**src/rtl/rca_pkg.sv**
```systemverilog
// rtl/rca_pkg.sv - shared types and helpers for the pipelined ripple-carry accumulator
package rca_pkg;

  typedef enum logic {
    MODE_ADD = 1'b0,
    MODE_ACC = 1'b1
  } mode_e;

  typedef enum logic {
    ST_STREAM   = 1'b0,
    ST_ACC_BUSY = 1'b1
  } state_e;

  function automatic int nseg(input int width, input int seg);
    return width / seg;
  endfunction

endpackage

```
**src/rtl/rca_pipe_accum_if.sv**
```systemverilog
// rtl/rca_pipe_accum_if.sv - request/result handshake bundle for rca_pipe_accum
interface rca_pipe_accum_if #(
  parameter int WIDTH = 10
) ();

  logic             in_valid;
  logic             in_ready;
  logic             mode;
  logic [WIDTH-1:0] a;
  logic [WIDTH-1:0] b;
  logic             cin;
  logic             clr;
  logic             out_valid;
  logic             out_ready;
  logic [WIDTH-1:0] sum;
  logic             cout;
  logic             ovf;

  modport master (
    output in_valid, mode, a, b, cin, clr, out_ready,
    input  in_ready, out_valid, sum, cout, ovf
  );

  modport slave (
    input  in_valid, mode, a, b, cin, clr, out_ready,
    output in_ready, out_valid, sum, cout, ovf
  );

endinterface

```
**src/rtl/rca_seg.sv**
```systemverilog
// rtl/rca_seg.sv - SEG-bit combinational ripple-carry adder slice
module rca_seg #(
  parameter int SEG = 5
) (
  input  logic [SEG-1:0] a_seg,
  input  logic [SEG-1:0] b_seg,
  input  logic           c_in,
  output logic [SEG-1:0] s_seg,
  output logic           c_out
);

  logic [SEG:0] c;

  always_comb begin
    c[0] = c_in;
    for (int i = 0; i < SEG; i++) begin
      s_seg[i] = a_seg[i] ^ b_seg[i] ^ c[i];
      c[i+1]   = (a_seg[i] & b_seg[i]) | (c[i] & (a_seg[i] ^ b_seg[i]));
    end
  end

  assign c_out = c[SEG];

endmodule

```
**src/rtl/rca_pipe_accum.sv**
```systemverilog
// rtl/rca_pipe_accum.sv - segmented pipelined ripple-carry adder with saturating accumulator
module rca_pipe_accum
  import rca_pkg::*;
#(
  parameter int WIDTH  = 10,
  parameter int SEG    = 5,
  parameter bit SAT_EN = 1'b1
) (
  input  logic            clk,
  input  logic            rst_n,
  rca_pipe_accum_if.slave bus
);

  localparam int NSEG = nseg(WIDTH, SEG);
  localparam int LAST = NSEG - 1;

  if (WIDTH % SEG != 0) begin : g_bad_seg
    $error("rca_pipe_accum: WIDTH must be a multiple of SEG");
  end

  state_e           state_q, state_d;
  logic [WIDTH-1:0] acc_q, acc_eff;
  logic             ovf_q;
  logic             accept, out_fire, wb;

  logic [NSEG-1:0]  v_q, mode_q, kill_q, c_q;
  logic [WIDTH-1:0] a_q [NSEG];
  logic [WIDTH-1:0] b_q [NSEG];
  logic [WIDTH-1:0] s_q [NSEG];

  logic [NSEG-1:0]  v_src, mode_src, kill_src, c_src, co, adv;
  logic [WIDTH-1:0] a_src  [NSEG];
  logic [WIDTH-1:0] b_src  [NSEG];
  logic [WIDTH-1:0] s_base [NSEG];
  logic [WIDTH-1:0] s_d    [NSEG];
  logic [SEG-1:0]   s_seg  [NSEG];

  // A clear in the accept cycle makes the accepted ACC start from zero
  assign acc_eff  = bus.clr ? '0 : acc_q;
  assign accept   = bus.in_valid && bus.in_ready;
  assign out_fire = v_q[LAST] && bus.out_ready;
  assign wb       = out_fire && (mode_q[LAST] == MODE_ACC) && !kill_q[LAST] && !bus.clr;

  always_comb begin
    adv[LAST] = !v_q[LAST] || bus.out_ready;
    for (int k = LAST - 1; k >= 0; k--) begin
      adv[k] = !v_q[k] || adv[k+1];
    end
  end

  for (genvar k = 0; k < NSEG; k++) begin : g_stage
    if (k == 0) begin : g_head
      assign v_src[k]    = accept;
      assign mode_src[k] = bus.mode;
      assign kill_src[k] = 1'b0;
      assign a_src[k]    = bus.a;
      assign b_src[k]    = (bus.mode == MODE_ACC) ? acc_eff : bus.b;
      assign c_src[k]    = (bus.mode == MODE_ACC) ? 1'b0 : bus.cin;
      assign s_base[k]   = '0;
    end else begin : g_body
      assign v_src[k]    = v_q[k-1];
      assign mode_src[k] = mode_q[k-1];
      assign kill_src[k] = kill_q[k-1] | bus.clr;
      assign a_src[k]    = a_q[k-1];
      assign b_src[k]    = b_q[k-1];
      assign c_src[k]    = c_q[k-1];
      assign s_base[k]   = s_q[k-1];
    end

    rca_seg #(.SEG(SEG)) u_seg (
      .a_seg (a_src[k][k*SEG +: SEG]),
      .b_seg (b_src[k][k*SEG +: SEG]),
      .c_in  (c_src[k]),
      .s_seg (s_seg[k]),
      .c_out (co[k])
    );
  end

  always_comb begin
    for (int k = 0; k < NSEG; k++) begin
      s_d[k] = s_base[k];
      s_d[k][k*SEG +: SEG] = s_seg[k];
    end
    if (SAT_EN && (mode_src[LAST] == MODE_ACC) && co[LAST]) begin
      s_d[LAST] = '1;
    end
  end

  // Payload only loads with a valid op so the output holds its last result
  always_ff @(posedge clk or negedge rst_n) begin
    if (!rst_n) begin
      v_q    <= '0;
      mode_q <= '0;
      kill_q <= '0;
      c_q    <= '0;
      for (int k = 0; k < NSEG; k++) begin
        a_q[k] <= '0;
        b_q[k] <= '0;
        s_q[k] <= '0;
      end
    end else begin
      for (int k = 0; k < NSEG; k++) begin
        if (adv[k]) begin
          v_q[k] <= v_src[k];
          if (v_src[k]) begin
            mode_q[k] <= mode_src[k];
            kill_q[k] <= kill_src[k];
            c_q[k]    <= co[k];
            a_q[k]    <= a_src[k];
            b_q[k]    <= b_src[k];
            s_q[k]    <= s_d[k];
          end
        end else if (bus.clr) begin
          kill_q[k] <= 1'b1;
        end
      end
    end
  end

  always_ff @(posedge clk or negedge rst_n) begin
    if (!rst_n) begin
      acc_q <= '0;
      ovf_q <= 1'b0;
    end else if (bus.clr) begin
      acc_q <= '0;
      ovf_q <= 1'b0;
    end else if (wb) begin
      acc_q <= s_q[LAST];
      if (c_q[LAST]) begin
        ovf_q <= 1'b1;
      end
    end
  end

  always_ff @(posedge clk or negedge rst_n) begin
    if (!rst_n) begin
      state_q <= ST_STREAM;
    end else begin
      state_q <= state_d;
    end
  end

  always_comb begin
    state_d = state_q;
    case (state_q)
      ST_STREAM:   if (accept && (bus.mode == MODE_ACC)) state_d = ST_ACC_BUSY;
      ST_ACC_BUSY: if (out_fire && (mode_q[LAST] == MODE_ACC)) state_d = ST_STREAM;
    endcase
  end

  always_comb begin
    bus.in_ready = 1'b0;
    if (state_q == ST_STREAM) begin
      bus.in_ready = adv[0];
    end
  end

  assign bus.out_valid = v_q[LAST];
  assign bus.sum       = s_q[LAST];
  assign bus.cout      = c_q[LAST];
  assign bus.ovf       = ovf_q;

endmodule
```
**src/flat_wrapper.sv**
```systemverilog
// flat-port wrapper written by rule: the top's interface ports become plain ports
module rca_pipe_accum_flat import rca_pkg::*;
#(
  parameter int WIDTH  = 10,
  parameter int SEG    = 5,
  parameter bit SAT_EN = 1'b1
)
  (clk, rst_n, bus_in_valid, bus_mode, bus_a, bus_b, bus_cin, bus_clr, bus_out_ready, bus_in_ready, bus_out_valid, bus_sum, bus_cout, bus_ovf);
  rca_pipe_accum_if #(.WIDTH(WIDTH)) bus_i ();
  input  logic clk;
  input  logic rst_n;
  input wire logic [$bits(bus_i.in_valid)-1:0] bus_in_valid;
  input wire logic [$bits(bus_i.mode)-1:0] bus_mode;
  input wire logic [$bits(bus_i.a)-1:0] bus_a;
  input wire logic [$bits(bus_i.b)-1:0] bus_b;
  input wire logic [$bits(bus_i.cin)-1:0] bus_cin;
  input wire logic [$bits(bus_i.clr)-1:0] bus_clr;
  input wire logic [$bits(bus_i.out_ready)-1:0] bus_out_ready;
  output wire logic [$bits(bus_i.in_ready)-1:0] bus_in_ready;
  output wire logic [$bits(bus_i.out_valid)-1:0] bus_out_valid;
  output wire logic [$bits(bus_i.sum)-1:0] bus_sum;
  output wire logic [$bits(bus_i.cout)-1:0] bus_cout;
  output wire logic [$bits(bus_i.ovf)-1:0] bus_ovf;
  assign bus_i.in_valid = bus_in_valid;
  assign bus_i.mode = bus_mode;
  assign bus_i.a = bus_a;
  assign bus_i.b = bus_b;
  assign bus_i.cin = bus_cin;
  assign bus_i.clr = bus_clr;
  assign bus_i.out_ready = bus_out_ready;
  assign bus_in_ready = bus_i.in_ready;
  assign bus_out_valid = bus_i.out_valid;
  assign bus_sum = bus_i.sum;
  assign bus_cout = bus_i.cout;
  assign bus_ovf = bus_i.ovf;
  rca_pipe_accum #(.WIDTH(WIDTH), .SEG(SEG), .SAT_EN(SAT_EN)) u_core (.clk(clk), .rst_n(rst_n), .bus(bus_i));
endmodule
```
**config.mk**
```make
export PLATFORM = asap7
export DESIGN_NAME = rca_pipe_accum_flat
export DESIGN_NICKNAME = d
export VERILOG_FILES = /design/src/rtl/rca_pkg.sv /design/src/rtl/rca_pipe_accum_if.sv /design/src/rtl/rca_seg.sv /design/src/rtl/rca_pipe_accum.sv /design/src/flat_wrapper.sv
export SDC_FILE = /design/constraint.sdc
export NUM_CORES = 1
export LEC_CHECK = 0
export ABC_AREA = 0
export BUFFER_PORTS_ARGS = -buffer_cell BUFx4_ASAP7_75t_R
export CAP_MARGIN = 5
export CORE_AREA = 2 2 11.6 11.8
export CORNER = BC
export CTS_CLUSTER_DIAMETER = 8
export CTS_CLUSTER_SIZE = 28
export DETAILED_ROUTE_END_ITERATION = 6
export DIE_AREA = 0 0 13.6 13.8
export PLACE_DENSITY = 0.61
export SLEW_MARGIN = 40
export SYNTH_ARGS = -nofsm -noshare
export SYNTH_HDL_FRONTEND = slang
export SYNTH_SLANG_ARGS = --single-unit
```
**constraint.sdc**
```tcl
# times in ps, capacitances in fF
create_clock -name clk -period 405 [get_ports clk]
set_clock_uncertainty 5 [all_clocks]
set_input_delay 81 -clock clk [delete_from_list [all_inputs] [get_ports clk]]
set_output_delay 81 -clock clk [all_outputs]
set_load 0.5 [all_outputs]
```
Word-level counts from Yosys, hierarchy flattened
Index checks and enable logic that the tools add are counted.
W data, S select, Z words.
{"block": "totals", "register_bits": 55, "input_bits": 27, "out_inout_bits": 14, "word_cells": 109}
{"block": "op_classes", "eq_ne": 2, "n_mux": 18, "n_bitwise": 52, "n_reduce_logical": 22}
{"operator": "$mux W10", "n": 5}
{"operator": "$and A1 B1 Y1", "n": 20}
{"operator": "$xor A1 B1 Y1", "n": 20}
{"operator": "$mux W1", "n": 12}
{"operator": "$or A1 B1 Y1", "n": 11}
{"operator": "$reduce_and A2 Y1", "n": 5}
{"operator": "$reduce_bool A2 Y1", "n": 4}
{"operator": "$logic_and A1 B1 Y1", "n": 7}
{"operator": "$logic_not A1 Y1", "n": 4}
{"operator": "$ne A2 B1 Y1 const B", "n": 2}
{"operator": "$logic_or A1 B1 Y1", "n": 2}
{"operator": "$pmux W1 S2", "n": 1}
{"operator": "$not A1 Y1", "n": 1}

Longest topological paths before layout
Gate-level depths: netlist of run 1.
{"block": "logic_depth", "word_depth": 13, "depth_mapped": 15, "depth_no_buf": 14}

Cells and area by module
From an unflattened synthesis of run 1, not the netlist that was laid out.
{"block": "hier_totals", "hier_cells": 251, "hier_area_um2": 37.718}
{"mod": "rca_pipe_accum", "instances": 1, "cells_per_inst": 221, "area_each_um2": 34.219, "seq_area_each_um2": 17.059}
{"mod": "rca_seg", "instances": 2, "cells_per_inst": 15, "area_each_um2": 1.750, "seq_area_each_um2": 0.000}

Worst setup path before layout of run 1
OpenSTA, ideal clock, no wires.
{"block": "synth_timing", "path_kind": "input to register", "startpoint": "input port bus_clr", "endpoint": "register u_core.s_q (netlist bit u_core.s_base[4])", "setup_ps": 15.0, "t_arrival_ps": 331.3, "t_required_ps": 385.0, "path_slack_ps": 53.7, "path_stages": 15, "path_buffers": 2, "cell_sequence": "BUFx2 > BUFx2 > OR2x2 > OAI21x1 > FAx1 > INVx1 > FAx1 > INVx1 > FAx1 > INVx1 > FAx1 > INVx1 > FAx1 > AND3x1 > AOI21x1"}
{"block": "synth_between", "elab_chain_cells": 12, "word_cells_on_any_way": 20, "classes_between": "mux: 2; bitwise: 18"}
{"item": "from (decl)", "line": "flat_wrapper.sv:17", "rtl": "input wire logic [$bits(bus_i.clr)-1:0] bus_clr;"}
{"item": "$mux W10 (*)", "line": "rca_pipe_accum.sv:39", "rtl": "assign acc_eff = bus.clr ? '0 : acc_q;"}
{"item": "$mux W10 (*)", "line": "rca_pipe_accum.sv:57", "rtl": "assign b_src[k] = (bus.mode == MODE_ACC) ? acc_eff : bus.b;"}
{"item": "$xor A1 B1 Y1", "line": "rca_seg.sv:18", "rtl": "c[i+1] = (a_seg[i] & b_seg[i]) | (c[i] & (a_seg[i] ^ b_seg[i]));"}
{"item": "$and A1 B1 Y1", "line": "rca_seg.sv:18"}
{"item": "$or A1 B1 Y1", "line": "rca_seg.sv:18"}
{"item": "$and A1 B1 Y1", "line": "rca_seg.sv:18"}
{"item": "$or A1 B1 Y1", "line": "rca_seg.sv:18"}
{"item": "$and A1 B1 Y1", "line": "rca_seg.sv:18"}
{"item": "$or A1 B1 Y1", "line": "rca_seg.sv:18"}
{"item": "$and A1 B1 Y1", "line": "rca_seg.sv:18"}
{"item": "$or A1 B1 Y1", "line": "rca_seg.sv:18"}
{"item": "$xor A1 B1 Y1 (*)", "line": "rca_seg.sv:17", "rtl": "s_seg[i] = a_seg[i] ^ b_seg[i] ^ c[i];"}
{"item": "to (signal, indexed assignment)", "line": "rca_pipe_accum.sv:111", "rtl": "s_q[k] <= s_d[k];"}
{"item": "to (decl)", "line": "rca_pipe_accum.sv:29", "rtl": "logic [WIDTH-1:0] s_q [NSEG];"}
Every way passes the cells marked *; elsewhere a longest branch is shown, timed or not.
A chain may end at the register's enable or synchronous reset.

Final worst setup path of run 1
{"block": "layout_timing", "startpoint": "input port bus_mode", "endpoint": "register u_core.s_q (netlist bit u_core.s_base[4])"}
{"block": "layout_between", "elab_chain_cells": 11, "word_cells_on_any_way": 20, "classes_between": "mux: 2; bitwise: 18"}
{"item": "from (decl)", "line": "flat_wrapper.sv:13", "rtl": "input wire logic [$bits(bus_i.mode)-1:0] bus_mode;"}
{"item": "$mux W10", "line": "rca_pipe_accum.sv:57"}
{"item": "$xor A1 B1 Y1", "line": "rca_seg.sv:18"}
{"item": "$and A1 B1 Y1", "line": "rca_seg.sv:18"}
{"item": "$or A1 B1 Y1", "line": "rca_seg.sv:18"}
{"item": "$and A1 B1 Y1", "line": "rca_seg.sv:18"}
{"item": "$or A1 B1 Y1", "line": "rca_seg.sv:18"}
{"item": "$and A1 B1 Y1", "line": "rca_seg.sv:18"}
{"item": "$or A1 B1 Y1", "line": "rca_seg.sv:18"}
{"item": "$and A1 B1 Y1", "line": "rca_seg.sv:18"}
{"item": "$or A1 B1 Y1", "line": "rca_seg.sv:18"}
{"item": "$xor A1 B1 Y1 (*)", "line": "rca_seg.sv:17"}
Marked as above.

==> out/results.ini, run 1 <==
[placement]
portBuffers = 40
placed_cell_area_sq_um = 42.4
post-dp-hpwl_um = 557
dp_slack_ps = 47.9
routabilityCongestion = 0.525

[drt]
drtAntennaViolNets = 0
route.detailed.drc = 0
top_layer_used = M5
drt-vias-per-instance = 6.06
dr.first_iter.drc_count = 42
firstDrtPassIters = 3
via_count = 2290
wl_per_cell_um = 1.95
wl_m3_um = 360
wl_um = 736
m2_length_um = 282
m4WireLength_um = 74

[clocking]
htree_levels = 2
cts_tree = built
cts_buffers = 5
postCtsSetupRepairBufs = 0
cts_resized = 0
clock_latency_ps = 41
cts_buffer_depth = 2
holdBufCountCts = 0
cts.sinks = 45
clk_pin_slew_ps = 30
cts_root_buf = BUFx2

[critical_path]
path_delay_family = adder cells
crit_arrival_ps = 335
r2r_cells = 13
reg2reg_slack_ps = 110
crit_path_end_kind = flip-flop
worstReg2RegEnd = u_core.bus.sum[1]
cp_slowest_stage_delay_ps = 31
cp.required_ps = 427
cp-startpoint = bus_mode
crit_fanout = 12
criticalPathCategory = in -> reg
crit_slowest_cell = FAx1
crit_buf_inv = 6
path_cells = BUFx4, INVx1, NAND2x1, OAI21x1, FAx1, INVx1, FAx1, INVx1, FAx1, INVx1, FAx1, INVx1, FAx1, AND3x1, AOI21x1
reg2reg_from = u_core.c_q[0]
start_kind = input port

[timing]
period_needed_ps = 313
slew_violations = 0
tns_ps = 0
post-route-period-util_pct = 77.4
finalSetupViolCount = 0
worstMarginPinSlew_ps = 101
relSlewSlack_pct = 68.5
fmax_mhz = 3190
fin_ws_ps = 91.6
final_hold_viol_count = 0
rsz0062_at_grt = no

[cells_and_area]
fill_cells = 503
fin_area_sq_um = 43.1
drive_gt1_share_pct = 30.8
nNetsFinal = 344
syn_to_final_growth_pct = 21.0
final_core_util_pct = 48.0
n_antenna_cell = 0

[min_path]
min_from = u_core.c_q[1]
hold_path_end = u_core.bus.ovf
hp-class = reg -> reg
hold_path_depth = 1

[die]
initial_core_util_pct = 39.7
ios = 41
core_sq_um = 89.8
dieArea_sq_um = 188
dieHeight_um = 13.8
die_x_um = 13.6
row_count = 35

[power]
switching_share_pct = 41.4
intPower_uw = 482
comb_power_share_pct = 49.9
power.switching_uw = 341
clkPwrFrac_pct = 10.6
seqPwrFrac_pct = 39.5
ir_drop_uv = 3380
leakage_nw = 20.1
power_density_nw_per_um2 = 19100

[synthesis]
yosys.cell_count.top_type = DFFASRHQNx1
synth_top_area_share_pct = 47.9
synth_warnings = 1
synth_common_cells = 45 x DFFASRHQNx1, 31 x AOI21x1, 30 x INVx1, 23 x OA21x2
yosys.area.top_type = DFFASRHQNx1
synth_ff_type = DFFASRHQNx1
syn_inst = 229
syn_avg_cell_area_sq_um = 0.156
ys_seq_elements = 45
synth-seq-area-share_pct = 47.9
synth_cell_type_count = 26
netlist_top_cells_area = DFFASRHQNx1 48%, AOI21x1 10%, OA21x2 6.6%
synthArstFlopShare_pct = 100
synth_area_sq_um = 35.6

[run]
cap_violations = 0

[global_route]
grt_pass1_wl_um = 1180
grt_max_degree = 46
grt_pass1_vias = 2203
overflow = 0
grt_usage_pct = 4.92

[run_status]
outcome = complete, no violations

## layout make-up
| type | count | area, sq um | share of cell area, % |
|---|---|---|---|
| Tap cell | 70 | 2.04 | 4.73 |
| Multi-Input combinational cell | 137 | 15.7 | 36.4 |
| Inverter | 30 | 1.31 | 3.04 |
| Clock buffer | 7 | 0.612 | 1.42 |
| Clock inverter | 1 | 0.0729 | 0.169 |
| Sequential cell | 45 | 17.1 | 39.6 |
| Timing Repair Buffer | 43 | 4.34 | 10.1 |
| Tie cell | 45 | 1.97 | 4.57 |
## state kept, by name, summed over array words and instances, names as in the netlist
signal and count:
u_core.mode_q 2, u_core.acc_q 10, u_core.bus.sum 10, u_core.a_q 5, u_core.b_q 5, u_core.bus.ovf 1
u_core.state_q 1, u_core.v_q 2, u_core.kill_q 2, u_core.s_base 5, u_core.c_q 2
## cell usage in the layout (no fill, tap or decap), drive strengths merged
master / count
NAND2: 7
OR2: 11
OR3: 3
AOI22: 1
AND3: 7
AND2: 3
OR5: 1
INV: 31
DFFASRHQN: 45
AO21: 9
OA211: 5
TIEHI: 45
FA: 10
OAI21: 5
AOI21: 31
OA31: 1
NOR2: 7
BUF: 50
AO32: 1
AND4: 1
OA21: 23
OAI22: 11
## worst reg2reg max path, stage by stage (launching register included)
cell	delay [ps]
DFFASRHQNx1	58
FAx1	22
INVx1	14
FAx1	18
INVx1	14
FAx1	17
INVx1	14
FAx1	17
INVx1	14
FAx1	18
BUFx3	24
INVx1	17
OA21x2	22
AOI21x1	9
## metal layers
metal / vias up / global-route usage (%)
M7: - / 0
M6: 0 / 0
M5: 0 / 1.21
M4: 18 / 2.20
M3: 111 / 9.48
M2: 1308 / 11.2
M1: 853 / -
## kinds of logic after synthesis
| kind of cell | count (synthesis) | share of synthesized area [%] |
|---|---|---|
| compound gates | 87 | 28.1 |
| buf+inv | 46 | 7.90 |
| flops | 45 | 47.9 |
| other cells | 1 | 0.123 |
| simple gates | 40 | 10.3 |
| fa+ha+maj | 10 | 5.73 |
## worst max path at each step
stage                            end  slack [ps]  cells after the start
floorplan           u_core.s_base[4]          54                     15
global placement    u_core.s_base[4]          53                     15
detailed placement  u_core.s_base[4]          48                     15
CTS                 u_core.s_base[4]          91                     15
global route        u_core.s_base[4]          80                     15
finish              u_core.s_base[4]          92                     15
## power groups by stage
stage          combinational (mW)  sequential [mW]  clock [mW]
2_1_floorplan               0.345            0.321           0
3_3_place_gp                0.413            0.331           0
3_5_place_dp                0.416            0.331           0
4_1_cts                     0.416            0.326      0.0882
5_1_grt                     0.436            0.331      0.0926
6_report                    0.410            0.325      0.0870
## per-stage QoR
stage | std cells | power [mW] | hold slack, ps
2_1_floorplan | 273 | 0.666 | 32.4
3_3_place_gp | 370 | 0.743 | 33.1
3_5_place_dp | 370 | 0.746 | 33.5
4_1_cts | 378 | 0.830 | 33.2
5_1_grt | 378 | 0.859 | 34.7
6_report | 378 | 0.822 | 33.0
Power figures use the tool's default switching activity.
==> inputs of run 2 (changes only) <==
Settings changed: ABC_AREA 0 to 1, CORE_AREA 2 2 11.6 11.8 to 2 2 12.3 12.5, DIE_AREA 0 0 13.6 13.8 to 0 0 14.3 14.5, PLACE_DENSITY 0.61 to 0.62.
Clock period 405 ps to 280 ps, I/O delays scaled along.
==> run 2 against run 1 <==
  * The flow now finishes with violations (setup timing)
  * Combinational power is 55% higher
  * Core utilization fell by 0.87 points
  * Sequential power up 37%
  * Routed wire length grew 10%
  * Global-route usage is essentially flat
  * Hold slack lost 16 ps
  * Synthesized cell count rose by 31%
  * Critical endpoint unchanged
  * Register-to-register slack worse by 110 ps
  * Non-clock buffer count increased by 7
  * Sequential share of layout area fell by 5.0 points
  * Die area increased by 10%
==> out/results.ini, run 2 <==
[clocking]
cts_root_buf = BUFx2
cts_buffers = 5  ; unchanged
clk_pin_slew_ps = 30  ; about the same
holdBufCountCts = 0  ; unchanged
htree_levels = 2  ; unchanged
cts_tree = built
cts.sinks = 45  ; unchanged
cts_buffer_depth = 2  ; unchanged
clock_latency_ps = 41  ; about the same

[min_path]
hp-class = in -> async

[critical_path]
cp.required_ps = 305  ; -122 ps
worstReg2RegEnd = u_core.s_base[4]
crit_arrival_ps = 305  ; -30 ps
crit_end = u_core.s_base[4]
reg2reg_from = u_core.acc_q[0]
r2r_cells = 15  ; +2
crit_path_end_kind = flip-flop
crit_fanout = 2  ; -10
cp-startpoint = u_core.acc_q[0]
criticalPathCategory = reg -> reg
reg2reg_slack_ps = -0.3  ; -110 ps
start_kind = flip-flop

[global_route]
overflow = 0  ; unchanged
grt_pass1_wl_um = 1330  ; +13%
grt_usage_pct = 4.88  ; -0.041 points
grt_max_degree = 46  ; unchanged
grt_pass1_vias = 2533  ; +15%

[timing]
final_hold_viol_count = 0  ; unchanged
slew_violations = 0  ; unchanged
post-route-period-util_pct = 100
whs_ps = 16.7  ; -16.3 ps
fin_ws_ps = -0.304  ; -91.9 ps
fmax_mhz = 3570
relSlewSlack_pct = 66.5  ; -2.1 points
period_needed_ps = 280
finalSetupViolCount = 1  ; +1
worstMarginPinSlew_ps = 107  ; +6.56 ps
rsz0062_at_grt = yes

[die]
ios = 41  ; unchanged
dieArea_sq_um = 207  ; +10%
row_count = 38  ; +8.6%
core_sq_um = 105  ; +17%
dieHeight_um = 14.5  ; +5.1%
die_x_um = 14.3  ; +5.1%
initial_core_util_pct = 39.2  ; -0.48 points

[synthesis]
synth_cell_type_count = 25  ; -3.8%
synth-seq-area-share_pct = 41.6  ; -6.3 points
synth_ff_type = DFFASRHQNx1
yosys.area.top_type = DFFASRHQNx1
syn_inst = 300  ; +31%
synthArstFlopShare_pct = 100  ; unchanged
yosys.cell_count.top_type = INVx1
synth_area_sq_um = 41.0  ; +15%
synth_warnings = 1  ; unchanged
syn_avg_cell_area_sq_um = 0.137  ; -12%
synth_common_cells = 62 x INVx1, 52 x NAND2x1, 45 x DFFASRHQNx1, 28 x AO21x1, 27 x NAND3x1
ys_seq_elements = 45  ; unchanged
netlist_top_cells_area = DFFASRHQNx1 42%, NAND2x1 11%, NAND3x1 11%
synth_top_area_share_pct = 41.6  ; -6.3 points

[drt]
drt-vias-per-instance = 5.74  ; -5.3%
wl_um = 813  ; +10%
dr.first_iter.drc_count = 47  ; +12%
wl_per_cell_um = 1.76  ; -9.6%
route.detailed.drc = 0  ; unchanged
wl_m3_um = 387  ; +7.5%
drtAntennaViolNets = 0  ; unchanged
firstDrtPassIters = 4  ; +1
via_count = 2651  ; +16%
m4WireLength_um = 54  ; -27%
m2_length_um = 342  ; +21%

[placement]
post-dp-hpwl_um = 625  ; +12%
portBuffers = 40  ; unchanged
routabilityCongestion = 0.536  ; +2.1%
placed_cell_area_sq_um = 48.6  ; +14%

[cells_and_area]
fill_cells = 550  ; +9.3%
drive_gt1_share_pct = 17.4  ; -13 points
syn_to_final_growth_pct = 20.3
n_antenna_cell = 0  ; unchanged
final_core_util_pct = 47.1  ; -0.87 points
final_cell_mix = 61 x INVx1, 52 x NAND2x1, 45 x DFFASRHQNx1, 45 x TIEHIx1, 40 x BUFx4
nNetsFinal = 423  ; +23%
final_common_cell = INVx1
fin_area_sq_um = 49.4  ; +14%

[power]
ir_drop_uv = 6500  ; +92%
finalPower_mw = 1.20  ; +46%
leakage_nw = 23.2  ; +16%
power_density_nw_per_um2 = 24300  ; +27%

[run_status]
outcome = finished, violations left
violations = setup timing

[run]
cap_violations = 0  ; unchanged

==> run 2: cell types whose count changed after synthesis, sizes merged, moves of 10 or more <==
cell   before  now
NOR2        7   25
OR2        11    1
AOI21      31    9
INV        30   62
OA21       23    0
OAI22      11    0
AO21        9   28
NAND2       7   55
NAND3       0   27
==> run 2: worst min path at each step <==
| stage | from | slack, ps | endpoint |
|---|---|---|---|
| 2_1_floorplan | u_core.kill_q[0] | 31 | u_core.kill_q[0] |
| 3_3_place_gp | u_core.kill_q[0] | 32 | u_core.kill_q[0] |
| 4_1_cts | rst_n | 21 | u_core.bus.ovf |
| 5_1_grt | rst_n | 15 | u_core.c_q[1] |
| 3_5_place_dp | u_core.kill_q[0] | 33 | u_core.kill_q[0] |
| 6_report | rst_n | 17 | u_core.c_q[1] |
==> run 2: layout make-up <==
| cell class | instances | area (sq um) | area share [%] |
|---|---|---|---|
| clock buffers | 7 | 0.612 | 1.24 |
| tie cells | 45 | 1.97 | 3.99 |
| multi-input cells | 177 | 19.6 | 39.8 |
| well taps | 76 | 2.22 | 4.49 |
| flip-flops and latches | 45 | 17.1 | 34.6 |
| repair buffers | 50 | 5.07 | 10.3 |
| inverters | 62 | 2.78 | 5.64 |
==> run 2: worst max-delay path: stages, from the launching register on <==
cell	delay (ps)
DFFASRHQNx1	43
INVx1	9
AND3x1	13
AO21x1	19
FAx1	16
INVx1	13
FAx1	17
INVx1	13
FAx1	17
INVx1	13
FAx1	17
INVx1	14
FAx1	30
INVx1	12
NAND3x1	8
NAND2x1	9
==> run 2: what timing repair did <==
item | 4_1_cts | 5_1_grt
gates resized for setup | 0 | 1
endpoints found under the setup margin | 1 | 11
setup buffers | 0 | 1
pin swaps | 0 | 7
cloned | 0 | 1
==> run 2: metrics by stage <==
step / worst slack, ps / cells / TNS [ps]
after floorplan: -33.5 / 344 / -52.9
after global placement: -30.6 / 453 / -45.3
after detailed placement: -31.3 / 453 / -46.9
after CTS: -3.29 / 460 / -3.29
after global routing: -16.2 / 462 / -46.6
final: -0.304 / 462 / -0.304
==> run 2: power breakdown <==
group / switching, mW / leakage, nW / internal (mW) / total, mW
clock: 0.0743 / 0.413 / 0.0449 / 0.119
sequential: 0.0924 / 4.98 / 0.352 / 0.444
combinational: 0.341 / 17.8 / 0.295 / 0.635
==> run 2: cell families (layout without fill, tap and decap cells) <==
logic type / count (synthesis) / after routing / share of synthesized area [%]
compound gates: 49 / 49 / 12.0
fa+ha+maj: 10 / 10 / 4.98
buf+inv: 77 / 119 / 10.4
flops: 45 / 45 / 41.6
other cells: 1 / 45 / 0.107
simple gates: 118 / 118 / 30.9
==> run 2: metal layers <==
layer	vias up	track usage (%)
M1	1014	-
M2	1489	11.7
M3	115	9.36
M4	31	1.36
M5	2	1.34
M6	0	0
M7	-	0
==> inputs of run 3 (changes only) <==
Settings changed: ABC_AREA 1 to default, BUFFER_PORTS_ARGS -buffer_cell BUFx4_ASAP7_75t_R to -buffer_cell BUFx2_ASAP7_75t_R, CORE_AREA 2 2 12.3 12.5 to 2 2 10.4 10.6, DIE_AREA 0 0 14.3 14.5 to 0 0 12.4 12.6, PLACE_DENSITY 0.62 to 0.78.
==> run 3 against run 2 <==
  * The run now ends clean
  * Die area shrank 25%
  * Fmax up 1.1%
  * Non-clock buffer count shrank 1
  * Critical endpoint is now u_core.c_q[1]
==> out/results.ini, run 3 (synthesis gave the netlist of run 1 again) <==
[run_status]
outcome = complete, no violations

[placement]
post-dp-hpwl_um = 546  ; -13%
dp_slack_ps = -31.0  ; +0.324 ps
placed_cell_area_sq_um = 41.5  ; -15%
portBuffers = 40  ; unchanged
routabilityCongestion = 0.550  ; +2.6%

[timing]
worstMarginPinSlew_ps = 160  ; +52.9 ps
slew_violations = 0  ; unchanged
rsz0062_at_grt = yes
fin_ws_ps = 2.65  ; +2.96 ps
relSlewSlack_pct = 50.0  ; -17 points
fmax_mhz = 3610  ; +1.1%
final_hold_viol_count = 0  ; unchanged
post-route-period-util_pct = 99.1  ; -1.1 points
period_needed_ps = 277  ; -2.96 ps
finalSetupViolCount = 0  ; -1

[cells_and_area]
fin_area_sq_um = 42.2  ; -15%
final_core_util_pct = 60.6  ; +13 points
drive_gt1_share_pct = 32.2  ; +15 points
final_cell_mix = 45 x BUFx2, 45 x DFFASRHQNx1, 45 x TIEHIx1
nNetsFinal = 350  ; -17%
n_antenna_cell = 0  ; unchanged
syn_to_final_growth_pct = 18.4

[drt]
wl_m3_um = 360  ; -7.0%
via_count = 2357  ; -11%
m2_length_um = 254  ; -26%
m4WireLength_um = 79  ; +46%
route.detailed.drc = 0  ; unchanged
drt-vias-per-instance = 6.27  ; +9.2%
wl_per_cell_um = 1.89  ; +7.6%
drtAntennaViolNets = 0  ; unchanged
dr.first_iter.drc_count = 41  ; -13%
wl_um = 712  ; -12%
firstDrtPassIters = 4  ; unchanged

[global_route]
grt_pass1_wl_um = 1190  ; -11%
grt_max_degree = 46  ; unchanged
overflow = 0  ; unchanged
grt_pass1_vias = 2300  ; -9.2%
grt_usage_pct = 5.84  ; +0.97 points

[critical_path]
crit_arrival_ps = 303  ; -2 ps
cp_slowest_stage_delay_ps = 54  ; +12 ps
crit_fanout = 6  ; +4
path_cells = FAx1, INVx1, FAx1, INVx1, FAx1, INVx1, FAx1, INVx1, FAx1, BUFx3, OR3x1, OA21x2
start_kind = flip-flop
reg2reg_slack_ps = 3  ; +3 ps
crit_top_cell = FAx1
r2r_cells = 12  ; -3
cp.required_ps = 305  ; about the same
cp-startpoint = u_core.b_q[15]
crit_path_end_kind = flip-flop
crit_slowest_cell = DFFASRHQNx1
criticalPathCategory = reg -> reg
reg2reg_from = u_core.b_q[15]

[die]
initial_core_util_pct = 51.2  ; +12 points
core_sq_um = 69.6  ; -34%
row_count = 31  ; -18%
ios = 41  ; unchanged
dieHeight_um = 12.6  ; -13%
die_x_um = 12.4  ; -13%
dieArea_sq_um = 156  ; -25%

[power]
clkPwrFrac_pct = 10.2  ; +0.3 points
leakage_nw = 19.0  ; -18%
power_density_nw_per_um2 = 27700  ; +14%
intPower_uw = 664  ; -3.9%
comb_power_share_pct = 49.6  ; -3.4 points
seqPwrFrac_pct = 40.2  ; +3.1 points
ir_drop_uv = 6720  ; +3.5%
power.switching_uw = 503  ; -0.85%
switching_share_pct = 43.1  ; +0.76 points
finalPower_mw = 1.17  ; -2.6%

[min_path]
hp-class = in -> reg
min_from = bus_a[6]
hold_path_depth = 2

[clocking]
clock_latency_ps = 43  ; about the same
cts.sinks = 45  ; unchanged
cts_buffer_depth = 2  ; unchanged
cts_buffers = 5  ; unchanged
holdBufCountCts = 0  ; unchanged
clk_pin_slew_ps = 33  ; +3 ps
htree_levels = 2  ; unchanged
cts_root_buf = BUFx2
cts_tree = built
cts_resized = 0  ; unchanged

[run]
cap_violations = 0  ; unchanged

[run 3: power groups by stage]
stage	Sequential (mW)	Clock, mW	Combinational (mW)
global route	0.477	0.128	0.613
CTS	0.470	0.121	0.582
detailed placement	0.478	0	0.577
finish	0.469	0.120	0.579
floorplan	0.465	0	0.504
global placement	0.476	0	0.571
[run 3: layout make-up]
type                       count  area (sq um)
fill                         388          27.4
sequential                    45          17.1
multi-input combinational    137          15.7
timing repair buffer          49          3.70
tie                           45          1.97
tap                           62          1.81
inverter                      30          1.31
clock buffer                   5         0.365
clock inverter                 3         0.262
[run 3: what timing repair did]
| item | in CTS | in global routing |
|---|---|---|
| setup buffers | 1 | 0 |
| pin swaps | 1 | 3 |
| endpoints found under the setup margin | 4 | 12 |
[run 3: metrics by stage]
| step | setup TNS, ps | hold slack [ps] | instances |
|---|---|---|---|
| after floorplan | -19.0 | 32.2 | 273 |
| after global placement | -32.8 | 33.3 | 367 |
| after detailed placement | -43.6 | 33.8 | 367 |
| after CTS | 0 | 17.5 | 376 |
| after global routing | -109 | 15.5 | 376 |
| final | 0 | 17.1 | 376 |
[run 3: path summary, 6_finish.rpt]
path                                    endpoint
worst max-delay path               u_core.c_q[1]
worst min-delay path              u_core.a_q[16]
worst max register to register     u_core.c_q[1]
worst min register to register    u_core.bus.ovf
max in group asynchronous       u_core.kill_q[0]
min in group asynchronous       u_core.s_base[4]
[run 3: critical path: cells and delay by family (launching register included)]
family,cells,cell delay [ps]
adders and majority gates,5,97
buffers and inverters,5,79
DFF,1,54
AOI/OAI and AO/OA,1,16
and+or+nand+nor,1,14
[run 3: routing by layer]
| layer | track usage [%] | vias to the layer above | share of wire [%] |
|---|---|---|---|
| M7 | 0 | - | 0 |
| M2 | 13.3 | 1322 | 36 |
| M1 | - | 864 | - |
| M3 | 11.7 | 151 | 51 |
| M5 | 1.43 | 0 | 2.7 |
| M6 | 0 | 0 | 0 |
| M4 | 2.11 | 20 | 11 |
